<file path="src/rtl/rect_draw_engine.sv">
// Rectangle rasteriser: latches a draw command and walks its pixels row-major,
// in filled or outline-only mode, honouring sink back-pressure.
module rect_draw_engine #(
  parameter int XW = 8,
  parameter int YW = 7,
  parameter int CW = 3
) (
  input  logic          clk,
  input  logic          reset,
  input  logic          start,
  input  logic [XW-1:0] x0,
  input  logic [YW-1:0] y0,
  input  logic [XW-1:0] rect_w,
  input  logic [YW-1:0] rect_h,
  input  logic [CW-1:0] colour_in,
  input  logic          outline,
  input  logic          pix_ready,
  output logic          plot,
  output logic [XW-1:0] x_out,
  output logic [YW-1:0] y_out,
  output logic [CW-1:0] colour_out,
  output logic          busy,
  output logic          done
);

  typedef enum logic [1:0] {IDLE, DRAW, FIN} state_t;

  localparam logic [XW-1:0] ONE_X = XW'(1);
  localparam logic [YW-1:0] ONE_Y = YW'(1);

  state_t        state, state_nxt;
  logic [XW-1:0] x0_r, w_r, col, col_nxt, w_m1;
  logic [YW-1:0] y0_r, h_r, row, row_nxt, h_m1;
  logic [CW-1:0] colour_r;
  logic          outline_r;
  logic          last_col, last_row, interior_row;

  always_ff @(posedge clk) begin
    if (reset) begin
      state     <= IDLE;
      col       <= '0;
      row       <= '0;
      x0_r      <= '0;
      y0_r      <= '0;
      w_r       <= '0;
      h_r       <= '0;
      colour_r  <= '0;
      outline_r <= 1'b0;
    end else begin
      state <= state_nxt;
      col   <= col_nxt;
      row   <= row_nxt;
      if (state == IDLE && start) begin
        x0_r      <= x0;
        y0_r      <= y0;
        w_r       <= rect_w;
        h_r       <= rect_h;
        colour_r  <= colour_in;
        outline_r <= outline;
      end
    end
  end

  // Only evaluated in DRAW, where the latched size is known to be non-zero.
  assign w_m1         = w_r - ONE_X;
  assign h_m1         = h_r - ONE_Y;
  assign last_col     = (col == w_m1);
  assign last_row     = (row == h_m1);
  assign interior_row = outline_r && (row != '0) && !last_row;

  always_comb begin
    state_nxt = state;
    col_nxt   = col;
    row_nxt   = row;
    plot      = 1'b0;
    busy      = 1'b0;
    done      = 1'b0;
    case (state)
      IDLE: begin
        if (start) begin
          col_nxt   = '0;
          row_nxt   = '0;
          state_nxt = (rect_w != '0 && rect_h != '0) ? DRAW : FIN;
        end
      end
      DRAW: begin
        plot = 1'b1;
        busy = 1'b1;
        if (pix_ready) begin
          // Interior outline rows visit only the left and right edge columns.
          if (interior_row) begin
            if (col == '0 && !last_col) begin
              col_nxt = w_m1;
            end else begin
              col_nxt = '0;
              row_nxt = row + ONE_Y;
            end
          end else if (!last_col) begin
            col_nxt = col + ONE_X;
          end else if (last_row) begin
            state_nxt = FIN;
          end else begin
            col_nxt = '0;
            row_nxt = row + ONE_Y;
          end
        end
      end
      FIN: begin
        done      = 1'b1;
        state_nxt = IDLE;
      end
      default: state_nxt = IDLE;
    endcase
  end

  assign x_out      = plot ? (x0_r + col) : '0;
  assign y_out      = plot ? (y0_r + row) : '0;
  assign colour_out = plot ? colour_r : '0;

endmodule

</file>
<file path="config.mk">
export PLATFORM = asap7
export DESIGN_NAME = rect_draw_engine
export DESIGN_NICKNAME = d
export VERILOG_FILES = /design/src/rtl/rect_draw_engine.sv
export SDC_FILE = /design/constraint.sdc
export NUM_CORES = 1
export LEC_CHECK = 0
export BUFFER_PORTS_ARGS = -buffer_cell BUFx2_ASAP7_75t_R
export CAP_MARGIN = 20
export CORE_MARGIN = 1
export CORE_UTILIZATION = 35
export CORNER = BC
export DETAILED_ROUTE_END_ITERATION = 6
export PLACE_DENSITY = 0.59
export SYNTH_ARGS = -nofsm -noshare
export SYNTH_HDL_FRONTEND = slang
export SYNTH_SLANG_ARGS = --single-unit
</file>
<file path="constraint.sdc">
# times in ps, capacitances in fF
create_clock -name clk -period 480 [get_ports clk]
set_clock_uncertainty 15 [all_clocks]
set_input_delay 96 -clock clk [delete_from_list [all_inputs] [get_ports clk]]
set_output_delay 96 -clock clk [all_outputs]
set_load 2 [all_outputs]
</file>
==> results.json, run 1 <==
{
  "dp.cells": 513,
  "viasPerCell": 6.98,
  "dieArea_sq_um": 199,
  "finalInstanceArea_sq_um": 57.3,
  "path_clk_slew_ps": 23,
  "layout-drive-gt1-share_pct": 41.6,
  "min_period_ps": 455,
  "fmax_mhz": 2200,
  "m3_length_microns": 469,
  "cp-end-kind": "output pin",
  "grt_use_total_pct": 6.86,
  "cp_max_fo": 9,
  "synth-compound-area-share_pct": 21.9,
  "areaGrowthSynthToFinish_pct": 11.6,
  "critPathLaunchType": "flip-flop",
  "dr.pass1.iters": 6,
  "place.detailed.hpwl_microns": 815,
  "setup_viol": 0,
  "synth-xor-area-share_pct": 10.4,
  "wl_m2_microns": 489,
  "ff_latch_area_sq_um": 14.9,
  "syn_area_sq_um": 51.4,
  "cts_hold_buf": 0,
  "post_drt_wl_per_cell_microns": 2.09,
  "peakVddDrop_uv": 2010,
  "synth_fa_ha_area_share_pct": 4.48,
  "netlist_instances": 394,
  "fp.dieH_microns": 14.1,
  "cts_buffers": 5,
  "start_util_pct": 35.9,
  "placed_cell_area_sq_um": 56.1,
  "path_class": "flip-flop to output pin",
  "clk_latency_ps": 45,
  "cts.sinks": 51,
  "drc": 0,
  "slew_headroom_pct": 41.9,
  "ys_ff_latch": 51,
  "hold_path_class": "flip-flop to flip-flop",
  "critPathSlowestCell": "DFFHQNx1",
  "ios": 59,
  "drt-total-wl_mm": 1.09,
  "cts_max_level": 2,
  "synth_comb_area_leader": "simple AND/OR/NAND/NOR gates",
  "crit_top_cell": "FAx1",
  "port_buffers": 58,
  "cts.repair.resized": 0,
  "grt_overflow_total": 0,
  "drtIter0Drc": 106,
  "syn_area_per_cell_sq_um": 0.130,
  "finalWeightedCongestion": 0.552,
  "yosysTopAreaCellShare_pct": 29.0,
  "wl_m4_microns": 99,
  "grt_pass1_vias": 3380,
  "vias": 3634,
  "slowest_delay_ps": 61,
  "multi_input_area_sq_um": 32.4,
  "grt_max_degree": 50,
  "cts_root_buf": "BUFx4",
  "async_flop_share_pct": 0,
  "n_fill_cell": 742,
  "worstMarginPinSlew_ps": 186,
  "antenna_left": 0,
  "die_width_microns": 14.1,
  "hold_viol_final": 0,
  "cts_buffer_depth": 2,
  "row_count": 44,
  "hold-worst-slack_ps": 33.7,
  "required_ps": 369,
  "p_leak_nw": 37.2,
  "maxCapViolCount": 0,
  "postCtsSetupBuffers": 0,
  "synth.area.top_cells": "DFFHQNx1 (29%), OA211x2 (8.2%), XNOR2x2 (6.6%)",
  "fin_nets": 480,
  "cts_tree": "done",
  "fin_crit_sh_pct": 94.7,
  "final.setup.tns_ps": 0,
  "synthDistinctLibCells": 41,
  "yosysWarningCount": 1,
  "grt_pass1_wl_mm": 1.71,
  "worstPathArrival_ps": 344,
  "power_density_nw_per_um2": 8080,
  "seq_area_frac_synth_pct": 29.0,
  "synth_area_leader_cell": "DFFHQNx1",
  "syn-num-nets": 442,
  "synthFlopType": "DFFHQNx1",
  "crit_path_cell_trace": "OR2x2, FAx1, FAx1, INVx1, FAx1, INVx1, FAx1, INVx1, FAx1, XNOR2x2, XNOR2x2, AND2x2, BUFx2",
  "status": "finished clean",
  "coreArea_sq_um": 143,
  "slew_violations": 0,
  "synthSimpleGateAreaFrac_pct": 26.3,
  "fin_cells": 521,
  "rsz0062_at_grt": "no",
  "antennaDiodeCount": 0
}
==> layout by cell type, fill, tap and decap left out, types with 2 or more instances in the layout <==
cell type	instances
AND2x2	14
AND2x4	2
AND3x1	23
AND4x1	12
AND5x1	8
AO21x1	19
AOI21x1	5
AOI22x1	7
BUFx2	59
BUFx3	3
BUFx4	5
DFFHQNx1	51
FAx1	10
INVx1	35
MAJx2	2
NAND2x1	35
NAND2x2	2
NOR2x1	16
OA211x2	36
OA21x2	3
OA31x2	5
OAI21x1	4
OAI22x1	8
OR2x2	8
OR3x1	12
OR4x1	3
XNOR2x1	2
XNOR2x2	21
XOR2x2	10
==> worst paths after layout <==
path | from | endpoint | slack [ps] | depth (start not counted)
min reg2reg | col[5] | col[5] | 34 | 1
max reg2reg | state[0] | w_r[6] | 174 | 7
max | row[0] | y_out[6] | 25 | 13
min | col[5] | col[5] | 34 | 1
==> synth_stat cells (all sizes together) (2+ instances only) <==
cell type	n
DFFHQN	51
NAND2	37
INV	36
OA211	36
BUF	31
AND3	23
XNOR2	23
AO21	19
AND2	16
NOR2	16
AND4	12
OR3	12
FA	10
XOR2	10
AND5	9
OAI22	8
OR2	8
AOI22	7
AOI21	5
OA31	5
OAI21	4
OA21	3
OR4	3
MAJ	2
NAND3	2
==> state kept, by name, summed over array words and instances (netlist names) <==
name,flops
col,8
w_r,8
x0_r,8
h_r,7
row,7
y0_r,7
colour_r,3
state,2
outline_r,1
==> stage by stage <==
stage	total power (W)	utilization (%)	worst slack (ps)
3_3_place_gp	0.000345	39.2	79.7
6_report	0.000463	40.1	25.2
3_5_place_dp	0.000346	39.2	76.3
4_1_cts	0.000466	40.1	23.3
2_1_floorplan	0.000326	-	84.3
5_1_grt	0.000479	40.1	9.37
==> critical path, delay by kind of cell (launching register included) <==
family	cells	cell delay, ps
simple gates	2	39
buf+inv	4	53
xor+xnor	2	50
fa+ha+maj	5	94
flops	1	61
==> power by group <==
group	internal [W]	switching (W)	leakage, nW
Combinational	0.0000778	0.0000690	27.8
Clock	0.0000694	0.0000542	1.11
Sequential	0.000177	0.0000154	8.28
==> per-layer routing <==
| metal | track usage [%] | share of wire, % | up-vias |
|---|---|---|---|
| M1 | - | - | 1418 |
| M7 | 0 | 0 | - |
| M4 | 2.35 | 9.1 | 29 |
| M2 | 17.2 | 45 | 1976 |
| M5 | 2.20 | 2.9 | 0 |
| M6 | 0 | 0 | 0 |
| M3 | 11.9 | 43 | 211 |
==> cell type report <==
type	instances	share of cell area, %
well taps	88	4.48
clock buffers	8	2.19
inverters	36	2.77
flip-flops and latches	51	25.9
repair buffers	62	8.09
multi-input cells	276	56.5
==> cells by family (layout without fill, tap and decap cells) <==
kind of cell / Yosys count / count (layout)
buffers and inverters: 67 / 106
AOI/OAI and AO/OA: 91 / 91
DFF: 51 / 51
adders and majority gates: 12 / 12
and+or+nand+nor: 140 / 140
xor gates and xnor gates: 33 / 33
Note: power is estimated with default switching activity, not from simulation.
==> run 2, diff against run 1 <==
- CELL_PAD_IN_SITES_DETAIL_PLACEMENT: not set -> 0
- CELL_PAD_IN_SITES_GLOBAL_PLACEMENT: not set -> 1
- CORE_MARGIN: 1 -> not set
- PLACE_DENSITY: 0.59 -> 0.7
==> run 2 against run 1 <==
- count of clock-buffer cells in the layout decreased by 1
- sequential share of layout area increased by 0.11 points
- core utilization decreased by 0.16 points
- sequential power about the same
- cell count increased by 0.19%
==> results.json, run 2 (same netlist as run 1, synthesis figures left out) <==
{
  "post_drt_wl_per_cell_microns": 2.16,
  "port_buffers": 58,
  "viasPerCell": 6.97,
  "hold-worst-slack_ps": 32.1,
  "cts_root_buf": "BUFx4",
  "areaGrowthSynthToFinish_pct": 11.2,
  "p_leak_nw": 36.9,
  "status": "finished clean",
  "dr.pass1.iters": 4,
  "p_total_w": 0.000439,
  "power_density_nw_per_um2": 7690,
  "top_regs": "col: 8 flops, w_r: 8 flops, x0_r: 8 flops",
  "clk_latency_ps": 45,
  "setup_viol": 0,
  "grt_pass1_vias": 3460,
  "postCtsSetupBuffers": 0,
  "crit_buf_inv": 2,
  "worstPathArrival_ps": 341,
  "rsz0062_at_grt": "no",
  "grt_pass1_wl_mm": 1.82,
  "antenna_left": 0,
  "grt_overflow_total": 0,
  "path_clk_slew_ps": 21,
  "antennaDiodeCount": 0,
  "dieArea_sq_um": 199,
  "critPathSlowestCell": "DFFHQNx1",
  "cp_max_fo": 3,
  "min_period_ps": 452,
  "cts_tree": "done",
  "final.setup.tns_ps": 0,
  "worstMarginPinSlew_ps": 108,
  "required_ps": 369,
  "coreArea_sq_um": 143,
  "vias": 3637,
  "grt_max_degree": 44,
  "crit_top_cell": "FAx1",
  "fp.dieH_microns": 14.1,
  "finalWeightedCongestion": 0.565,
  "drtIter0Drc": 83,
  "place.detailed.hpwl_microns": 849,
  "cts_hold_buf": 0,
  "die_width_microns": 14.1,
  "hold_path_class": "flip-flop to flip-flop",
  "cts_buffers": 5,
  "cts.repair.resized": 0,
  "maxCapViolCount": 0,
  "ios": 59,
  "cts_buffer_depth": 2,
  "cts_max_level": 2,
  "mostFrequentLayoutCells": "BUFx2 (58), DFFHQNx1 (51), OA211x2 (36)",
  "row_count": 44,
  "slowest_delay_ps": 46,
  "cp-end-kind": "output pin",
  "fin_nets": 481,
  "fmax_mhz": 2210,
  "layout-drive-gt1-share_pct": 41.7,
  "slew_headroom_pct": 66.4,
  "critPathTopFamily": "adder cells",
  "layout_commonest_cell": "BUFx2",
  "path_class": "flip-flop to output pin",
  "peakVddDrop_uv": 1920,
  "hold_viol_final": 0,
  "cts.sinks": 51,
  "critPathLaunchType": "flip-flop",
  "fin_crit_sh_pct": 94.1,
  "crit_path_cell_trace": "OR2x2, MAJx2, MAJx2, FAx1, FAx1, INVx1, FAx1, FAx1, XNOR2x2, XNOR2x2, AND2x2, BUFx2",
  "drc": 0,
  "start_util_pct": 35.9,
  "grt_use_total_pct": 7.24,
  "drt-total-wl_mm": 1.13,
  "slew_violations": 0
}
run 2: cell count changes in the layout (fill, tap and decap cells not counted), sizes merged:
cell | previous run | this run
INV | 36 | 37
run 2: path summary, 6_finish.rpt:
kind	startpoint	cells past startpoint	slack, ps	endpoint
worst max-delay path	x0_r[0]	12	28	x_out[7]
worst min-delay path	col[5]	1	32	col[5]
worst max register to register	state[0]	7	140	w_r[3]
worst min register to register	col[5]	1	32	col[5]
run 2: layer usage:
metal  part of all wire, %  wire length (microns)  track usage [%]  vias to the layer above
M7                       0                      0                0                        -
M6                       0                      0                0                        0
M5                     2.8                     32             1.69                        0
M4                     8.1                     91             2.33                       31
M3                      45                    503             12.9                      194
M2                      44                    502             18.5                     1991
M1                       -                      -                -                     1421
run 2: metrics by stage:
stage / instances / worst slack (ps) / util [%] / cell area, sq um
after floorplan: 394 / 84.3 / - / 51.4
after global placement: 514 / 82.2 / 39.3 / 56.2
after detailed placement: 514 / 78.5 / 39.3 / 56.2
after CTS: 522 / 26.8 / 39.9 / 57.1
after global routing: 522 / 13.2 / 39.9 / 57.1
final: 522 / 28.2 / 39.9 / 57.1
run 2: cell type report:
| type | count | area, sq um |
|---|---|---|
| clock buffers | 7 | 0.860 |
| clock inverters | 1 | 0.0729 |
| fillers | 761 | 86.0 |
| inverters | 36 | 1.59 |
| multi-input cells | 276 | 32.4 |
| flip-flops and latches | 51 | 14.9 |
| well taps | 88 | 2.57 |
| repair buffers | 63 | 4.72 |
run 2: where the power goes:
group	internal (W)	switching, W	leakage (nW)
clock network	0.0000454	0.0000545	0.745
logic	0.0000772	0.0000691	27.8
registers	0.000177	0.0000157	8.28
==> run 3, diff against run 2 <==
- CORE_UTILIZATION: 35 -> 46
- PLACE_DENSITY: 0.7 -> 0.86
- REMOVE_ABC_BUFFERS: not set -> 1
==> run 3 against run 2 <==
- cell count decreased by 2.1%
- setup slack got worse by 4.1 ps
- highest routed layer unchanged
- via count shrank 1.6%
- largest cell class unchanged
- sequential cell count unchanged
- combinational power is essentially flat
- die area decreased by 21%
- sequential share of layout area increased by 0.073 points
- clock power up 7%
- non-clock buffer count rose by 1
- wire length decreased by 12%
- critical path depth up 1
==> results.json, run 3 (same netlist as run 1, synthesis figures left out) <==
{
  "grt_overflow_total": 0,
  "viasPerCell": 7.00,
  "p_leak_nw": 37.1,
  "crit_path_cell_trace": "OR2x2, FAx1, FAx1, INVx1, FAx1, INVx1, FAx1, INVx1, FAx1, XNOR2x2, XNOR2x2, AND2x2, BUFx2",
  "fp.dieH_microns": 12.6,
  "cts_buffers": 5,
  "fin_util_pct": 52.7,
  "setup_viol": 0,
  "slowest_delay_ps": 63,
  "hold_depth": 1,
  "fmax_mhz": 2190,
  "critPathSlowestCell": "DFFHQNx1",
  "coreArea_sq_um": 108,
  "layout-drive-gt1-share_pct": 41.8,
  "min_period_ps": 456,
  "row_count": 38,
  "start_util_pct": 47.5,
  "postCtsSetupBuffers": 0,
  "worstPathArrival_ps": 345,
  "required_ps": 369,
  "drtIter0Drc": 84,
  "mostFrequentLayoutCells": "BUFx2 (63), DFFHQNx1 (51), OA211x2 (36)",
  "fin_crit_sh_pct": 95.0,
  "grt_use_total_pct": 7.68,
  "drt-total-wl_microns": 991,
  "dr.pass1.iters": 4,
  "post_drt_wl_per_cell_microns": 1.94,
  "path_clk_slew_ps": 35,
  "areaGrowthSynthToFinish_pct": 10.8,
  "fin_nets": 482,
  "dieArea_sq_um": 158,
  "hold_viol_final": 0,
  "rsz0062_at_grt": "no",
  "crit_buf_inv": 4,
  "cts_root_buf": "BUFx2",
  "ios": 59,
  "top_regs": "col: 8 flops, w_r: 8 flops, x0_r: 8 flops",
  "critPathLaunchType": "flip-flop",
  "n_fill_cell": 557,
  "peakVddDrop_uv": 3010,
  "crit_top_cell": "FAx1",
  "port_buffers": 58,
  "cp_max_fo": 9,
  "worstHoldStart": "col[4]",
  "cts_buffer_depth": 2,
  "rr_endpoint": "x0_r[7]",
  "antennaDiodeCount": 0,
  "cts_tree": "done",
  "worstMarginPinSlew_ps": 117,
  "slew_headroom_pct": 63.5,
  "worstRegToRegCells": 6,
  "cts_max_level": 2,
  "die_width_microns": 12.6,
  "grt_pass1_wl_mm": 1.62,
  "power_density_nw_per_um2": 7840,
  "cts.sinks": 51,
  "antenna_left": 0,
  "layout_commonest_cell": "BUFx2",
  "path_class": "flip-flop to output pin",
  "grt_pass1_vias": 3416,
  "cts_hold_buf": 0,
  "critPathTopFamily": "adder cells",
  "slew_violations": 0,
  "finalWeightedCongestion": 0.591,
  "whs_endpoint": "col[4]",
  "cp-end-kind": "output pin",
  "clk_latency_ps": 44,
  "grt_max_degree": 40,
  "drc": 0,
  "r2r-start": "state[0]",
  "vias": 3577,
  "cts.repair.resized": 0,
  "hold_path_class": "flip-flop to flip-flop",
  "status": "finished clean",
  "maxCapViolCount": 0,
  "r2r_slack_ps": 153,
  "place.detailed.hpwl_microns": 750,
  "final.setup.tns_ps": 0
}
## run 3: cell count changes in the layout (fill, tap and decap cells not counted), sizes merged
cell,change
BUF,+2
INV,-1
## run 3: area by class of cell
class / instances / area (sq um) / area share (%)
Tap cell: 76 / 2.22 / 3.89
Timing Repair Buffer: 64 / 4.81 / 8.45
Clock buffer: 8 / 1.04 / 1.82
Inverter: 36 / 1.59 / 2.79
Multi-Input combinational cell: 276 / 32.4 / 56.9
Sequential cell: 51 / 14.9 / 26.1
## run 3: worst max path at each step
stage	slack [ps]	cells past startpoint	to	start
final	24	13	y_out[6]	row[0]
after global routing	7	13	y_out[6]	row[0]
after CTS	21	13	y_out[6]	row[0]
after detailed placement	74	13	y_out[6]	row[0]
after global placement	78	13	y_out[6]	row[0]
after floorplan	80	11	x_out[7]	col[0]
## run 3: where the power goes
part	total (W)	leakage (nW)	switching (W)	internal [W]
logic	0.000146	27.9	0.0000688	0.0000777
registers	0.000193	8.28	0.0000153	0.000178
clock network	0.000107	0.848	0.0000549	0.0000521
## run 3: stage by stage
stage / cell area (sq um) / setup slack, ps / std cells / hold WS (ps) / total power (W)
6_report: 56.9 / 24.0 / 511 / 35.1 / 0.000446
5_1_grt: 56.9 / 7.05 / 511 / 37.3 / 0.000458
4_1_cts: 56.9 / 20.7 / 511 / 34.4 / 0.000448
3_5_place_dp: 55.9 / 74.3 / 503 / 32.6 / 0.000345
3_3_place_gp: 55.9 / 77.8 / 503 / 32.1 / 0.000344
2_1_floorplan: 48.9 / 79.7 / 363 / 28.9 / 0.000322
## run 3: metal layers
layer	share of wire (%)	routed length, microns	vias up	global-route usage (%)
M1	-	-	1422	-
M2	41	406	1921	18.5
M3	45	444	200	14.1
M4	10	104	34	2.51
M5	3.6	36	0	2.49
M6	0	0	0	0
M7	0	0	-	0
